==> src/rtl/cache_pkg.sv <==
// Shared types and constants for the cache refill path.
package cache_pkg;

  localparam int WORD_W         = 32;
  localparam int ADDR_W         = 32;
  localparam int DC_BLOCK_WORDS = 2;
  localparam int IC_BLOCK_WORDS = 4;

  typedef enum logic [1:0] {
    IDLE = 2'b00,
    REQ  = 2'b01,
    WAIT = 2'b10,
    DONE = 2'b11
  } refill_state_t;

endpackage

==> src/rtl/sat_counter.sv <==
// Up-counter that sticks at all-ones instead of wrapping.
module sat_counter #(
  parameter int W = 32
) (
  input  logic         i_clk,
  input  logic         i_rst,
  input  logic         i_en,
  output logic [W-1:0] o_count
);

  logic [W-1:0] r_count;

  // Count enabled events, holding once every bit is set
  always_ff @(posedge i_clk or posedge i_rst) begin
    if (i_rst) begin
      r_count <= {W{1'b0}};
    end else if (i_en && (r_count != {W{1'b1}})) begin
      r_count <= r_count + W'(1'b1);
    end else begin
      r_count <= r_count;
    end
  end

  assign o_count = r_count;

endmodule

==> src/rtl/cache_refill_ctrl.sv <==
// Miss-refill engine: fetches one cache block word by word from memory
// and hands the assembled block to the cache with a one-cycle dready pulse.
module cache_refill_ctrl
  import cache_pkg::*;
#(
  parameter int BLOCK_WORDS = DC_BLOCK_WORDS,
  parameter int CNT_W       = 32
) (
  input  logic                          CLK,
  input  logic                          RESET,
  input  logic                          miss_req,
  input  logic [ADDR_W-1:0]             miss_addr,
  output logic                          busy,
  output logic [WORD_W*BLOCK_WORDS-1:0] datain,
  output logic                          dready,
  output logic                          mem_req,
  output logic [ADDR_W-1:0]             mem_addr,
  input  logic                          mem_ack,
  input  logic                          mem_rvalid,
  input  logic [WORD_W-1:0]             mem_rdata,
  output logic [CNT_W-1:0]              refill_count
);

  localparam int OFF = $clog2(BLOCK_WORDS);
  localparam logic [ADDR_W-1:0] OFS_MASK  = ADDR_W'((1 << (OFF + 2)) - 1);
  localparam logic [OFF-1:0]    LAST_WIDX = OFF'(BLOCK_WORDS - 1);

  refill_state_t                 r_state, w_state_nxt;
  logic [ADDR_W-1:0]             r_base, w_base_nxt;
  logic [OFF-1:0]                r_widx, w_widx_nxt;
  logic                          w_word_wr;
  logic                          w_cnt_en;
  logic [WORD_W*BLOCK_WORDS-1:0] r_datain;
  logic                          r_busy;
  logic                          r_dready;
  logic                          r_mem_req;
  logic [ADDR_W-1:0]             r_mem_addr;

  // Next-state, base latch and word-index advance
  always_comb begin
    w_state_nxt = r_state;
    w_base_nxt  = r_base;
    w_widx_nxt  = r_widx;
    w_word_wr   = 1'b0;
    case (r_state)
      IDLE: begin
        if (miss_req) begin
          w_state_nxt = REQ;
          w_base_nxt  = miss_addr & ~OFS_MASK;
          w_widx_nxt  = {OFF{1'b0}};
        end else begin
          w_state_nxt = IDLE;
        end
      end
      REQ: begin
        if (mem_ack) begin
          w_state_nxt = WAIT;
        end else begin
          w_state_nxt = REQ;
        end
      end
      WAIT: begin
        if (mem_rvalid) begin
          w_word_wr = 1'b1;
          if (r_widx == LAST_WIDX) begin
            w_state_nxt = DONE;
          end else begin
            w_state_nxt = REQ;
            w_widx_nxt  = r_widx + OFF'(1'b1);
          end
        end else begin
          w_state_nxt = WAIT;
        end
      end
      DONE: begin
        w_state_nxt = IDLE;
      end
      default: begin
        w_state_nxt = IDLE;
      end
    endcase
  end

  // State, block base and word index registers
  always_ff @(posedge CLK or posedge RESET) begin
    if (RESET) begin
      r_state <= IDLE;
      r_base  <= {ADDR_W{1'b0}};
      r_widx  <= {OFF{1'b0}};
    end else begin
      r_state <= w_state_nxt;
      r_base  <= w_base_nxt;
      r_widx  <= w_widx_nxt;
    end
  end

  // Outputs registered from the next state so they track the state exactly
  always_ff @(posedge CLK or posedge RESET) begin
    if (RESET) begin
      r_busy     <= 1'b0;
      r_dready   <= 1'b0;
      r_mem_req  <= 1'b0;
      r_mem_addr <= {ADDR_W{1'b0}};
    end else begin
      r_busy    <= (w_state_nxt != IDLE);
      r_dready  <= (w_state_nxt == DONE);
      r_mem_req <= (w_state_nxt == REQ);
      if (w_state_nxt == REQ) begin
        r_mem_addr <= w_base_nxt | {{(ADDR_W-OFF-2){1'b0}}, w_widx_nxt, 2'b00};
      end else begin
        r_mem_addr <= r_mem_addr;
      end
    end
  end

  // Each returned word goes to its slot; word 0 occupies the top bits
  always_ff @(posedge CLK or posedge RESET) begin
    if (RESET) begin
      r_datain <= {(WORD_W*BLOCK_WORDS){1'b0}};
    end else begin
      for (int i = 0; i < BLOCK_WORDS; i++) begin
        if (w_word_wr && (r_widx == OFF'(i))) begin
          r_datain[WORD_W*(BLOCK_WORDS-i)-1 -: WORD_W] <= mem_rdata;
        end
      end
    end
  end

  assign w_cnt_en = (r_state == DONE);

  sat_counter #(
    .W(CNT_W)
  ) u_refill_cnt (
    .i_clk   (CLK),
    .i_rst   (RESET),
    .i_en    (w_cnt_en),
    .o_count (refill_count)
  );

  assign busy     = r_busy;
  assign datain   = r_datain;
  assign dready   = r_dready;
  assign mem_req  = r_mem_req;
  assign mem_addr = r_mem_addr;

endmodule

==> config.mk <==
export PLATFORM = asap7
export DESIGN_NAME = cache_refill_ctrl
export DESIGN_NICKNAME = d
export VERILOG_FILES = /design/src/rtl/cache_pkg.sv /design/src/rtl/sat_counter.sv /design/src/rtl/cache_refill_ctrl.sv
export SDC_FILE = /design/constraint.sdc
export NUM_CORES = 1
export LEC_CHECK = 0
export BUFFER_PORTS_ARGS = -buffer_cell BUFx2_ASAP7_75t_R
export CAP_MARGIN = 40
export CORE_ASPECT_RATIO = 0.75
export CORE_MARGIN = 0.5
export CORE_UTILIZATION = 59
export CORNER = TC
export DETAILED_ROUTE_END_ITERATION = 7
export PLACE_DENSITY = 0.86
export SYNTH_ARGS = -nofsm -noshare
export SYNTH_HDL_FRONTEND = slang
export SYNTH_SLANG_ARGS = --single-unit
==> constraint.sdc <==
# times in ps, capacitances in fF
create_clock -name CLK -period 1240 [get_ports CLK]
set_input_delay 62 -clock CLK [delete_from_list [all_inputs] [get_ports CLK]]
set_output_delay 62 -clock CLK [all_outputs]
set_load 10 [all_outputs]
==> asap7_excerpts/config.mk <==
# Some lines of asap7/config.mk
# A value set with ?= is a default, which the design's own settings replace.
export DONT_USE_CELLS          = *x1p*_ASAP7* *xp*_ASAP7*
export DONT_USE_CELLS          += SDF* ICG*
export MIN_ROUTING_LAYER       ?= M2
export MIN_CLK_ROUTING_LAYER   ?= M4
export MAX_ROUTING_LAYER       ?= M7
==> asap7_excerpts/tech.lef <==
# Some lines of asap7/lef/asap7_tech_1x_201209.lef
LAYER M1
  TYPE ROUTING ;
  DIRECTION VERTICAL ;
  PITCH 0.036 ;
  WIDTH 0.018 ;
END M1
LAYER M2
  TYPE ROUTING ;
  DIRECTION HORIZONTAL ;
  WIDTH 0.018 ;
  PITCH 0.045 0.036 ;
END M2
LAYER M3
  TYPE ROUTING ;
  DIRECTION VERTICAL ;
  PITCH 0.036 ;
  WIDTH 0.018 ;
END M3
LAYER M4
  TYPE ROUTING ;
  DIRECTION HORIZONTAL ;
  PITCH 0.048 ;
  WIDTH 0.024 ;
END M4
LAYER M5
  TYPE ROUTING ;
  DIRECTION VERTICAL ;
  PITCH 0.048 ;
  WIDTH 0.024 ;
END M5
LAYER M6
  TYPE ROUTING ;
  DIRECTION HORIZONTAL ;
  PITCH 0.064 ;
  WIDTH 0.032 ;
END M6
LAYER M7
  TYPE ROUTING ;
  DIRECTION VERTICAL ;
  PITCH 0.064 ;
  WIDTH 0.032 ;
  TYPE ROUTING ;
  DIRECTION VERTICAL ;
END M7
# Some lines of asap7/lef/asap7sc7p5t_28_R_1x_220121a.lef
SITE asap7sc7p5t
  CLASS CORE ;
  SIZE 0.054 BY 0.270 ;
END asap7sc7p5t
==> asap7_excerpts/setRC.tcl <==
# Some lines of asap7/setRC.tcl
# Resistance in kohm and capacitance in fF, per um of wire. Final timing uses extracted values instead.
set_layer_rc -layer M2 -resistance 4.62311E-02 -capacitance 1.84542E-01
set_layer_rc -layer M3 -resistance 3.63251E-02 -capacitance 1.53955E-01
set_layer_rc -layer M4 -resistance 2.03083E-02 -capacitance 1.89434E-01
set_layer_rc -layer M5 -resistance 1.93005E-02 -capacitance 1.71593E-01
set_layer_rc -layer M6 -resistance 1.18619E-02 -capacitance 1.76146E-01
set_layer_rc -layer M7 -resistance 1.25311E-02 -capacitance 1.47030E-01
set_wire_rc -signal -resistance 3.23151E-02 -capacitance 1.73323E-01
set_wire_rc -clock -resistance 5.13971E-02 -capacitance 1.44549E-01
==> asap7_excerpts/cells.lib <==
/* Parts of the Liberty data used for synthesis and timing (excerpt, values as in the source). It
   holds, for a selection of cell families, the type with the most total area after synthesis of the
   first run. Some cells of the worst setup path after layout of the first run are included. Delay
   tables are given for some arcs of that path, cut to the rows and columns near its slews and
   loads. Units and nominal conditions, the same in each file, are given once. Everything else is
   left out. */
/* asap7/lib/NLDM/asap7sc7p5t_AO_RVT_TT_nldm_211120.lib.gz */
library (asap7sc7p5t_AO_RVT_TT_nldm_211120) {
  delay_model : table_lookup;
  capacitive_load_unit (1,ff);
  leakage_power_unit : "1pW";
  time_unit : "1ps";
  voltage_unit : "1V";
  input_threshold_pct_fall : 50;
  input_threshold_pct_rise : 50;
  nom_temperature : 25;
  nom_voltage : 0.7;
  output_threshold_pct_fall : 50;
  output_threshold_pct_rise : 50;
  slew_lower_threshold_pct_fall : 10;
  slew_lower_threshold_pct_rise : 10;
  slew_upper_threshold_pct_fall : 90;
  slew_upper_threshold_pct_rise : 90;
  operating_conditions (PVT_0P7V_25C) {
    process : 1;
    temperature : 25;
    voltage : 0.7;
  }
  cell (AO21x1_ASAP7_75t_R) {
    area : 0.08748;
    leakage_power () {
      value : 121.333;
    }
    pin (Y) {
      direction : output;
      function : "(A1 * A2) + (B)";
      max_capacitance : 46.08;
    }
    pin (A1) {
      direction : input;
      capacitance : 0.556025;
      rise_capacitance : 0.556025;
      fall_capacitance : 0.547479;
    }
    pin (A2) {
      direction : input;
      capacitance : 0.57002;
      rise_capacitance : 0.57002;
      fall_capacitance : 0.56961;
    }
    pin (B) {
      direction : input;
      capacitance : 0.570737;
      rise_capacitance : 0.56451;
      fall_capacitance : 0.570737;
    }
  }
}
/* asap7/lib/NLDM/asap7sc7p5t_INVBUF_RVT_TT_nldm_220122.lib.gz */
library (asap7sc7p5t_INVBUF_RVT_TT_nldm_211120) {
  lu_table_template (delay_template_7x7_x1) {
    variable_1 : input_net_transition;
    variable_2 : total_output_net_capacitance;
  }
  cell (INVx1_ASAP7_75t_R) {
    area : 0.04374;
    leakage_power () {
      value : 51.1588;
    }
    pin (Y) {
      direction : output;
      function : "!A";
      max_capacitance : 46.08;
      timing () {
        related_pin : "A";
        timing_sense : negative_unate;
        timing_type : combinational;
        cell_fall (delay_template_7x7_x1) {
          index_1 ("40, 80, 160");
          index_2 ("1.44, 2.88, 5.76");
          values ( \
            "17.8226, 24.5832, 35.049", \
            "23.7179, 33.1966, 47.1425", \
            "31.2389, 44.3655, 63.7283" \
          );
        }
      }
    }
    pin (A) {
      direction : input;
      capacitance : 0.619928;
      rise_capacitance : 0.619928;
      fall_capacitance : 0.619647;
    }
  }
}
/* asap7/lib/NLDM/asap7sc7p5t_OA_RVT_TT_nldm_211120.lib.gz */
library (asap7sc7p5t_OA_RVT_TT_nldm_211120) {
  lu_table_template (delay_template_7x7_x1) {
    variable_1 : input_net_transition;
    variable_2 : total_output_net_capacitance;
  }
  cell (OA21x2_ASAP7_75t_R) {
    area : 0.10206;
    leakage_power () {
      value : 177.822;
    }
    pin (Y) {
      direction : output;
      function : "(A1 * B) + (A2 * B)";
      max_capacitance : 92.16;
    }
    pin (A1) {
      direction : input;
      capacitance : 0.554684;
      rise_capacitance : 0.547145;
      fall_capacitance : 0.554684;
    }
    pin (A2) {
      direction : input;
      capacitance : 0.584891;
      rise_capacitance : 0.583924;
      fall_capacitance : 0.584891;
    }
    pin (B) {
      direction : input;
      capacitance : 0.572654;
      rise_capacitance : 0.572654;
      fall_capacitance : 0.565111;
    }
  }
  cell (OA31x2_ASAP7_75t_R) {
    area : 0.2187;
    pin (Y) {
      direction : output;
      function : "(A1 * B1) + (A2 * B1) + (A3 * B1)";
      max_capacitance : 92.16;
      timing () {
        related_pin : "A1";
        timing_sense : positive_unate;
        timing_type : combinational;
        cell_rise (delay_template_7x7_x1) {
          index_1 ("160, 320");
          index_2 ("1.44, 2.88");
          values ( \
            "63.0515, 67.3763", \
            "82.9776, 87.7641" \
          );
        }
      }
    }
    pin (A1) {
      direction : input;
      capacitance : 0.881756;
      rise_capacitance : 0.865563;
      fall_capacitance : 0.881756;
    }
    pin (A2) {
      direction : input;
      capacitance : 0.886317;
      rise_capacitance : 0.871746;
      fall_capacitance : 0.886317;
    }
    pin (A3) {
      direction : input;
      capacitance : 1.06364;
      rise_capacitance : 1.06364;
      fall_capacitance : 1.06217;
    }
    pin (B1) {
      direction : input;
      capacitance : 0.5018;
      rise_capacitance : 0.5018;
      fall_capacitance : 0.494049;
    }
  }
}
/* asap7/lib/NLDM/asap7sc7p5t_SEQ_RVT_TT_nldm_220123.lib */
library (asap7sc7p5t_SEQ_RVT_TT_nldm_220123) {
  lu_table_template (delay_template_7x7) {
    variable_1 : input_net_transition;
    variable_2 : total_output_net_capacitance;
  }
  cell (DFFASRHQNx1_ASAP7_75t_R) {
    area : 0.37908;
    leakage_power () {
      value : 288.555;
    }
    pin (QN) {
      direction : output;
      function : "IQN";
      max_capacitance : 46.08;
      timing () {
        related_pin : "CLK";
        timing_sense : non_unate;
        timing_type : rising_edge;
        cell_rise (delay_template_7x7) {
          index_1 ("5, 10, 20, 40");
          index_2 ("2.88, 5.76");
          values ( \
            "65.0016, 79.1087", \
            "66.7304, 80.8384", \
            "70.0939, 84.197", \
            "75.668, 89.7751" \
          );
        }
      }
    }
    pin (CLK) {
      direction : input;
      capacitance : 0.462899;
      rise_capacitance : 0.462899;
      fall_capacitance : 0.461096;
    }
    pin (D) {
      direction : input;
      capacitance : 0.561679;
      rise_capacitance : 0.561679;
      fall_capacitance : 0.558755;
    }
    pin (RESETN) {
      direction : input;
      capacitance : 0.73979;
      rise_capacitance : 0.73979;
      fall_capacitance : 0.737324;
    }
    pin (SETN) {
      direction : input;
      capacitance : 1.07945;
      rise_capacitance : 1.07724;
      fall_capacitance : 1.07945;
    }
    ff (IQN,IQNN) {
      clear : "!SETN";
      clocked_on : "CLK";
      next_state : "!D";
      preset : "!RESETN";
    }
  }
}
/* asap7/lib/NLDM/asap7sc7p5t_SIMPLE_RVT_TT_nldm_211120.lib.gz */
library (asap7sc7p5t_SIMPLE_RVT_TT_nldm_211120) {
  lu_table_template (delay_template_7x7_x1) {
    variable_1 : input_net_transition;
    variable_2 : total_output_net_capacitance;
  }
  cell (NAND2x1_ASAP7_75t_R) {
    area : 0.08748;
    pin (Y) {
      direction : output;
      function : "(!A) + (!B)";
      max_capacitance : 46.08;
      timing () {
        related_pin : "B";
        timing_sense : negative_unate;
        timing_type : combinational;
        cell_rise (delay_template_7x7_x1) {
          index_1 ("80, 160");
          index_2 ("23.04, 46.08");
          values ( \
            "124.63, 215.237", \
            "155.287, 246.146" \
          );
        }
      }
    }
    pin (A) {
      direction : input;
      capacitance : 0.990183;
      rise_capacitance : 0.990183;
      fall_capacitance : 0.953971;
    }
    pin (B) {
      direction : input;
      capacitance : 0.990331;
      rise_capacitance : 0.988843;
      fall_capacitance : 0.990331;
    }
  }
  cell (OR3x1_ASAP7_75t_R) {
    area : 0.08748;
    pin (Y) {
      direction : output;
      function : "(A) + (B) + (C)";
      max_capacitance : 46.08;
      timing () {
        related_pin : "B";
        timing_sense : positive_unate;
        timing_type : combinational;
        cell_fall (delay_template_7x7_x1) {
          index_1 ("20, 40");
          index_2 ("0.72, 1.44");
          values ( \
            "30.9661, 34.5532", \
            "35.4464, 39.0772" \
          );
        }
      }
    }
    pin (A) {
      direction : input;
      capacitance : 0.591509;
      rise_capacitance : 0.591509;
      fall_capacitance : 0.589412;
    }
    pin (B) {
      direction : input;
      capacitance : 0.553062;
      rise_capacitance : 0.541743;
      fall_capacitance : 0.553062;
    }
    pin (C) {
      direction : input;
      capacitance : 0.553348;
      rise_capacitance : 0.540973;
      fall_capacitance : 0.553348;
    }
  }
}
======== The excerpt's cells in the synthesized netlist of the first run ========
cells by type
  library cell      count  total area (um^2)
  DFFASRHQNx1       166    62.927
  OA21x2            95     9.696
  INVx1             139    6.080
  AO21x1            62     5.424
  OR3x1             46     4.024
  NAND2x1           34     2.974
  OA31x2            1      0.219
  other types (19)  161    16.607
  total             704    107.950

======== Slew, load and delay along the final worst setup path of the first run ========
Loads are pin plus wire capacitance. Wire resistance can move a delay away from a plain table lookup.
launch
  kind .................................... register -> register
  launch clock arrival .................... 83.3 ps
arcs
  library cell  timing arc  transitions   wire delay to the input (ps)  slew at the input (ps)  load (fF)  cell delay (ps)  output arrival (ps)
  DFFASRHQNx1   CLK to QN   rise to rise  0.0                           16.3                    3.39       71.2             154.5
  INVx1         A to Y      rise to fall  0.2                           44.3                    3.03       26.0             180.7
  OR3x1         B to Y      fall to fall  0.1                           30.4                    0.67       33.0             213.8
  OA21x2        B to Y      fall to fall  0.1                           12.4                    27.68      61.1             274.9
  NAND2x1       B to Y      fall to rise  2.9                           107.3                   24.78      139.7            417.5
  OA31x2        A1 to Y     rise to rise  1.4                           237.8                   0.63       70.2             489.1
at the end point
  arrival ................................. 489.1 ps
  required time ........................... 1303.1 ps
  setup slack ............................. 814.0 ps

==> run summary, run 1 <==
register area: 62.9 µm²
number of maximum-capacitance constraint violations: 0
crit path cell chain: INVx1, OR3x1, OA21x2, NAND2x1, OA31x2
CTS sink count: 166
number of routed nets with antenna violations: 0
quantity of gates resized following cts: 0
global-route wire length before repair: 3.51 mm
half-perimeter wire length after placement: 1.46 mm
type of the most critical hold path: in2async
number of placement rows: 43
GRT M4 Usage: 0.0424
sort of element at the start of the critical path: flop
area growth from synthesis to layout: 30.2%
final core area utilization: 0.779
via count of the first global-routing pass: 7267
total count of hold-check failures in the final report: 5
share of the clock period used by the worst path after layout: 0.344
drt first-iter violations: 228
Setup Viol. Count Final: 0
summed negative setup slack over all endpoints: 0 ps
area inside the core boundary: 181 µm²
peak clock frequency supported by timing: 2.35 GHz
synthesis-stage register bit count: 166
endpoint type of the worst setup path: flop
critical register-to-register path endpoint: mem_addr[2]$_DFFE_PP0P_
wirelength, routed: 2.21 mm
Worst EP required: 1303 ps
number of nets in the layout: 1184
Placer Congestion: 0.541
Post-Route Skew: 5.58 ps
leading area contributor after synthesis: DFFASRHQNx1
Max Slew Vio Count: 0
leading cell types in the layout, fill and taps excluded: BUFx2 (256), DFFASRHQNx1 (166), TIEHIx1 (166)
post-synthesis instance area: 108 µm²
number of buffers between clock root and the deepest sink: 2
# Post-CTS Setup Buffers: 0
GR Overflow Total: 0
source-to-sink clock delay at the later pin of the worst-skew pair: 85 ps
leakage power of the design: 97.7 nW
status: finished with violations
area occupied by multi-input gates: 36.0 µm²
deepest level of the CTS H-tree: 4
worst reg2reg startpoint: r_state[0]$_DFF_PP0_
critical path start-end classification: reg2reg
CTS root buffer: BUFx4
worst-case reg-to-reg path depth: 5
Overall Global Routing Usage: 0.128
Worst Tran Pin Value: 284 ps
total number of vias: 7881
number of buffers inserted during clock tree synthesis: 17
Die Outline Area: 211 µm²
Critical Path Fanout Max: 34
Tmin final: 426 ps
vias per std cell: 6.49
ranking of synthesized cells by area: DFFASRHQNx1 (58%), OA21x2 (9.0%), INVx1 (5.6%), AO21x1 (5.0%), OR3x1 (3.7%)
signal arrival time at the worst endpoint: 489 ps
TritonCTS clock tree: done
Fillers: 862
number of distinct library cell variants in the gate-level netlist after synthesis: 26
Post-Syn Instances: 704
first drt pass iteration count: 4
commonest non-fill, non-tap cell in the layout: BUFx2
timing endpoint of the critical path: mem_addr[2]$_DFFE_PP0P_
GR M2 Demand/Resource: 0.317
post-route total power: 0.864 mW
Synth top area share: 0.583
horizontal die dimension: 16.6 µm
synthesized area per cell: 0.153 µm²
number of warnings printed during yosys synthesis: 1
setup slack, reg-to-reg: 814 ps
Starting Density: 0.598
Hold Slack: -4.52 ps
share of layout cells above drive strength 1: 0.391
RSZ-0062 raised after global routing: no
Crit. Startpoint: r_state[0]$_DFF_PP0_
worst slew margin relative to its limit: 0.114
Clock Pin Slew Worst Setup and Hold Paths: 17 ps
number of top-level pins: 200
vertical extent of the die: 12.7 µm
violations in the final reports: negative hold slack
layer with the highest usage: M2
DRC Markers: 0
ratio of total power to cell area: 6150 mW/mm²
master of the slowest instance on the critical path: NAND2x1
maximum number of pins on one net before global-route repair: 92
worst IR drop on VDD: 4050 µV
Buffers on Ports: 196
post-cts hold buffer count: 41
Final Instance Area: 141 µm²
# diodes: 0
GRT M3 Usage: 0.241
post-detailed-placement cell area: 130 µm²
detailed-route wire length per cell: 1.82 µm
delay of the slowest critical-path stage: 140 ps
Seq/Total Area, Yosys: 0.583
[worst max-delay path, delay by kind of cell, from the launching register on]
family | cells | cell delay, ps
compound gates | 2 | 131
buf+inv | 1 | 26
flops | 1 | 71
simple gates | 2 | 173
[per-layer routing]
layer | share of wire | up-vias | wire length [µm]
M2 | 0.34 | 4244 | 757
M6 | 0 | 0 | 0
M5 | 0.036 | 0 | 80
M3 | 0.48 | 645 | 1060
M1 | - | 2874 | -
M7 | 0 | - | 0
M4 | 0.14 | 118 | 306
[sequential cells by signal (all words and copies together), names as in the netlist]
register,cells
datain,64
r_state,2
r_base,32
mem_addr,32
r_widx,1
dready,1
u_refill_cnt.o_count,32
mem_req,1
busy,1
[power by group]
| group | internal [mW] | switching [mW] |
|---|---|---|
| Clock | 0.0653 | 0.0638 |
| Sequential | 0.241 | 0.0304 |
| Combinational | 0.158 | 0.306 |
| Total | 0.464 | 0.400 |
[worst min path at each step]
| stage | start | endpoint | slack (ps) | cells after the start |
|---|---|---|---|---|
| CTS | mem_rdata[15] | datain[47]$_DFFE_PP0P_ | 0.08 | 2 |
| global route | mem_rdata[28] | datain[60]$_DFFE_PP0P_ | 0.2 | 2 |
| global placement | r_base[1]$_DFF_PP0_ | r_base[1]$_DFF_PP0_ | 56 | 1 |
| detailed placement | r_base[1]$_DFF_PP0_ | r_base[1]$_DFF_PP0_ | 56 | 1 |
| floorplan | r_base[0]$_DFF_PP0_ | r_base[0]$_DFF_PP0_ | 55 | 1 |
| finish | RESET | r_base[21]$_DFF_PP0_ | -5 | 2 |
[cells in the mapped netlist]
master	number
DFFASRHQNx1	166
INVx1	139
OA21x2	95
AO21x1	62
OR3x1	46
NOR2x1	38
BUFx2	37
NAND2x1	34
XNOR2x2	21
OR4x1	14
OR2x2	11
XNOR2x1	6
AND2x2	5
OR5x1	5
OR5x2	5
AND3x1	4
OAI21x1	4
OR4x2	3
NOR3x1	2
AO21x2	1
AO32x1	1
AOI21x1	1
BUFx3	1
BUFx6f	1
OA31x2	1
TIEHIx1	1
[logic make-up after synthesis]
| family | after synthesis | share of synthesized area |
|---|---|---|
| AND/OR/NAND/NOR | 167 | 0.143 |
| buffers and inverters | 178 | 0.0835 |
| other | 1 | 0.000405 |
| XOR/XNOR | 27 | 0.0409 |
| flip-flops | 166 | 0.583 |
| AO/OA/AOI/OAI | 165 | 0.150 |
[per-stage QoR]
stage | std cells | hold slack, ps | setup WS (ps)
final | 1214 | -4.52 | 814
after global routing | 1214 | 0.248 | 796
after CTS | 1192 | 0.0785 | 781
after detailed placement | 1119 | 56.5 | 782
after global placement | 1117 | 56.2 | 781
after floorplan | 869 | 54.8 | 726
[cell type report]
| type | count | share of cell area |
|---|---|---|
| repair buffers | 266 | 0.146 |
| inverters | 139 | 0.0436 |
| clock inverters | 13 | 0.0115 |
| tie cells | 166 | 0.0517 |
| flip-flops and latches | 166 | 0.448 |
| multi-input cells | 359 | 0.256 |
| well taps | 86 | 0.0178 |
| clock buffers | 19 | 0.0257 |
Power figures use the tool's default switching activity.
==> run 2: changes to the inputs <==
Settings changed: CORE_UTILIZATION 59 to 55, PLACE_DENSITY 0.86 to 0.81.
Clock period 1240 ps to 430 ps, I/O delays scaled along.
==> run summary, run 2 (same netlist as run 1, synthesis figures left out) <==
Critical Path Fanout Max: 42
total count of hold-check failures in the final report: 1
wirelength, routed: 2.34 mm
number of buffers between clock root and the deepest sink: 2
half-perimeter wire length after placement: 1.48 mm
master of the slowest instance on the critical path: OR2x2
Die Outline Area: 226 µm²
area inside the core boundary: 191 µm²
delay of the slowest critical-path stage: 74 ps
maximum number of pins on one net before global-route repair: 78
Setup Viol. Count Final: 0
post-detailed-placement cell area: 131 µm²
number of buffers inserted during clock tree synthesis: 17
via count of the first global-routing pass: 8090
flip-flop count of the largest register, all copies and words added: 64
TritonCTS clock tree: done
Placer Congestion: 0.554
vertical extent of the die: 13.1 µm
worst IR drop on VDD: 9810 µV
crit path cell chain: INVx1, OR3x1, OR2x2, BUFx10, NAND2x1, OA21x2, BUFx2
Overall Global Routing Usage: 0.128
Max Slew Vio Count: 0
peak clock frequency supported by timing: 2.64 GHz
worst-case reg-to-reg path depth: 7
status: finished with violations
ratio of total power to cell area: 17500 mW/mm²
setup slack, reg-to-reg: 51 ps
Post-Route Skew: 5.59 ps
vias per std cell: 6.38
leading cell types in the layout, fill and taps excluded: BUFx2 (387), DFFASRHQNx1 (166), TIEHIx1 (166)
Tmin final: 379 ps
summed negative setup slack over all endpoints: 0 ps
post-cts hold buffer count: 187
leakage power of the design: 106 nW
Clock Pin Slew Worst Setup and Hold Paths: 17 ps
number of placement rows: 44
final non-filler cell total: 1350
amount of wire on M4 after detailed routing: 328 µm
number of maximum-capacitance constraint violations: 0
detailed-routing wirelength on M2: 760 µm
type of the most critical hold path: in2async
placed instance count: 1127
CTS root buffer: BUFx4
worst reg2reg startpoint: r_state[0]$_DFF_PP0_
worst slew margin relative to its limit: 0.372
RSZ-0062 raised after global routing: no
critical path start-end classification: reg2reg
number of nets in the layout: 1318
first drt pass iteration count: 4
share of layout cells above drive strength 1: 0.456
detailed-route wire length per cell: 1.73 µm
area growth from synthesis to layout: 38.9%
endpoint type of the worst setup path: flop
sort of element at the start of the critical path: flop
number of top-level pins: 200
GR Overflow Total: 0
critical register-to-register path endpoint: datain[58]$_DFFE_PP0P_
total number of vias: 8614
category of cells accounting for the largest share of critical-path delay: simple AND/OR/NAND/NOR gates
# diodes: 0
Hold Slack: -0.980 ps
CTS sink count: 166
drt first-iter violations: 207
# Post-CTS Setup Buffers: 0
DRC Markers: 0
number of routed nets with antenna violations: 0
number of buffer and inverter stages on the critical path: 3
violations in the final reports: negative hold slack
horizontal die dimension: 17.2 µm
Worst EP required: 494 ps
global-route wire length before repair: 3.83 mm
Starting Density: 0.565
source-to-sink clock delay at the later pin of the worst-skew pair: 84 ps
deepest level of the CTS H-tree: 4
signal arrival time at the worst endpoint: 443 ps
Worst Tran Pin Value: 201 ps
routed length on M3: 1.18 mm
quantity of gates resized following cts: 0
share of the clock period used by the worst path after layout: 0.881
Final Instance Area: 150 µm²
commonest non-fill, non-tap cell in the layout: BUFx2
Buffers on Ports: 196
final core area utilization: 0.784
==> run 2: report_power, final <==
group / switching (mW) / leakage [nW] / internal [mW] / total (mW)
combinational: 0.911 / 69.9 / 0.532 / 1.44
clock: 0.182 / 7.48 / 0.213 / 0.396
sequential: 0.0913 / 29.0 / 0.694 / 0.785
==> run 2: final cells by class <==
class,count,area (µm²)
Tie cell,166,7.26
Clock buffer,21,4.16
Timing Repair Buffer,400,29.6
Fill cell,851,41.3
Inverter,139,6.12
Sequential cell,166,62.9
Clock inverter,11,1.27
Multi-Input combinational cell,359,36.0
Tap cell,88,2.57
==> run 2: metrics by stage <==
stage	hold WS (ps)	total power, mW	worst slack [ps]
global route	0.412	2.69	37.8
finish	-0.980	2.62	51.3
detailed placement	48.2	2.10	81.4
floorplan	31.2	1.88	111
CTS	0.0431	2.61	60.1
global placement	48.2	2.09	85.5
==> run 2: worst reg2reg max path: stages (launching register included) <==
cell         delay (ps)
DFFASRHQNx1          69
INVx1                25
OR3x1                62
OR2x2                76
BUFx10               58
NAND2x1              27
OA21x2               25
BUFx2                18
==> run 2: worst max path at each step <==
stage	startpoint	to	slack [ps]	cells past startpoint
finish	r_state[0]$_DFF_PP0_	datain[58]$_DFFE_PP0P_	51	7
global placement	r_state[0]$_DFF_PP0_	datain[33]$_DFFE_PP0P_	86	6
CTS	r_state[0]$_DFF_PP0_	datain[58]$_DFFE_PP0P_	60	7
detailed placement	r_state[0]$_DFF_PP0_	datain[53]$_DFFE_PP0P_	81	6
global route	r_state[0]$_DFF_PP0_	datain[38]$_DFFE_PP0P_	38	7
floorplan	u_refill_cnt.o_count[12]$_DFFE_PP0P_	u_refill_cnt.o_count[28]$_DFFE_PP0P_	111	6
==> run 2: metal layers <==
metal  vias to the layer above  GRT usage  share of wire
M1                        3144          -              -
M5                           0     0.0315          0.032
M3                         748      0.258           0.50
M7                           -          0              0
M4                         126     0.0417           0.14
M6                           0          0              0
M2                        4596      0.301           0.32
==> run 3: changes to the inputs <==
Settings changed: CORE_ASPECT_RATIO 0.75 to 1.2.
==> run summary, run 3 (same netlist as run 1, synthesis figures left out) <==
status: finished clean
number of top-level pins: 200
Worst EP required: 495 ps
drt first-iter violations: 191
RSZ-0062 raised after global routing: no
wirelength, routed: 2.38 mm
critical path start-end classification: reg2reg
final core area utilization: 0.778
first drt pass iteration count: 6
Die Outline Area: 225 µm²
leading cell types in the layout, fill and taps excluded: BUFx2 (387), DFFASRHQNx1 (166), TIEHIx1 (166)
Post-Route Skew: 6.21 ps
worst reg2reg startpoint: r_state[0]$_DFF_PP0_
CTS sink count: 166
maximum number of pins on one net before global-route repair: 84
Max Slew Vio Count: 0
vertical extent of the die: 16.3 µm
vias per std cell: 6.24
total number of vias: 8535
area growth from synthesis to layout: 38.9%
summed negative setup slack over all endpoints: 0 ps
commonest non-fill, non-tap cell in the layout: BUFx2
Worst Tran Pin Value: 234 ps
Hold Slack: 1.86 ps
Hold Path Sink: datain[28]$_DFFE_PP0P_
critical register-to-register path endpoint: datain[57]$_DFFE_PP0P_
Overall Global Routing Usage: 0.132
worst hold path stage count: 4
routed length on M3: 1.26 mm
TritonCTS clock tree: done
Starting Density: 0.560
amount of wire on M4 after detailed routing: 285 µm
number of placement rows: 56
number of routed nets with antenna violations: 0
horizontal die dimension: 13.8 µm
setup slack, reg-to-reg: 84 ps
post-route total power: 2.60 mW
ratio of total power to cell area: 17300 mW/mm²
Setup Viol. Count Final: 0
Critical Path Fanout Max: 23
flip-flop count of the largest register, all copies and words added: 64
number of buffers between clock root and the deepest sink: 2
number of buffers inserted during clock tree synthesis: 17
detailed-route wire length per cell: 1.74 µm
leakage power of the design: 105 nW
source-to-sink clock delay at the later pin of the worst-skew pair: 85 ps
sort of element at the start of the critical path: flop
half-perimeter wire length after placement: 1.44 mm
hold path startpoint: mem_rdata[28]
quantity of gates resized following cts: 0
# Post-CTS Setup Buffers: 0
Placer Congestion: 0.571
GR Overflow Total: 0
Tmin final: 346 ps
deepest level of the CTS H-tree: 4
type of the most critical hold path: in2reg
# diodes: 0
detailed-routing wirelength on M2: 749 µm
Clock Pin Slew Worst Setup and Hold Paths: 16 ps
endpoint type of the worst setup path: flop
Buffers on Ports: 196
area inside the core boundary: 193 µm²
share of the clock period used by the worst path after layout: 0.806
number of maximum-capacitance constraint violations: 0
top layer in use: M5
global-route wire length before repair: 3.87 mm
CTS root buffer: BUFx4
via count of the first global-routing pass: 8072
worst IR drop on VDD: 6680 µV
DRC Markers: 0
signal arrival time at the worst endpoint: 412 ps
total count of hold-check failures in the final report: 0
worst slew margin relative to its limit: 0.269
share of layout cells above drive strength 1: 0.453
worst-case reg-to-reg path depth: 7
peak clock frequency supported by timing: 2.89 GHz
number of nets in the layout: 1314
==> run 3: cell count changes in the layout (fill, tap and decap cells not counted), sizes merged <==
cell     delta
BUF         -4
INV         -3
CKINVDC     +1
==> run 3: metrics by stage <==
| stage | cell area [µm²] | worst slack [ps] | instances |
|---|---|---|---|
| after global placement | 131 | 96.5 | 1149 |
| after global routing | 150 | 73.0 | 1368 |
| after floorplan | 115 | 111 | 869 |
| after CTS | 150 | 91.1 | 1367 |
| after detailed placement | 131 | 94.1 | 1149 |
| final | 150 | 83.6 | 1368 |
==> run 3: worst max-delay path by stage <==
stage                                                    start                                    to
after detailed placement  u_refill_cnt.o_count[12]$_DFFE_PP0P_  u_refill_cnt.o_count[28]$_DFFE_PP0P_
after global routing                      r_state[0]$_DFF_PP0_                datain[54]$_DFFE_PP0P_
after CTS                                 r_state[0]$_DFF_PP0_                datain[57]$_DFFE_PP0P_
final                                     r_state[0]$_DFF_PP0_                datain[57]$_DFFE_PP0P_
after global placement    u_refill_cnt.o_count[12]$_DFFE_PP0P_  u_refill_cnt.o_count[23]$_DFFE_PP0P_
after floorplan           u_refill_cnt.o_count[12]$_DFFE_PP0P_  u_refill_cnt.o_count[28]$_DFFE_PP0P_
==> run 3: repair_timing <==
item,in CTS,in global routing
setup endpoints to repair,0,0
hold buffers,188,1
endpoints found under the hold margin,204,3
==> run 3: area by class of cell <==
type	instances	area [µm²]
clock buffers	21	3.92
clock inverters	9	1.24
fillers	838	42.7
inverters	139	6.12
multi-input cells	359	36.0
flip-flops and latches	166	62.9
well taps	112	3.27
tie cells	166	7.26
repair buffers	396	29.3
==> run 3: critical path: stages, from the launching register on <==
cell	delay, ps
DFFASRHQNx1	70
INVx1	25
OR3x1	43
OR2x2	62
BUFx3	54
NAND2x1	19
OA21x2	23
BUFx2	17
==> run 3: metal layers <==
layer / GRT usage / up-vias
M7: 0 / -
M6: 0 / 0
M2: 0.289 / 4574
M5: 0.0400 / 0
M1: - / 3131
M4: 0.0406 / 121
M3: 0.279 / 709
==> run 3: report_power, final <==
group	total [mW]	internal [mW]	switching [mW]
clock network	0.373	0.197	0.176
logic	1.45	0.530	0.916
registers	0.783	0.694	0.0887
total	2.60	1.42	1.18
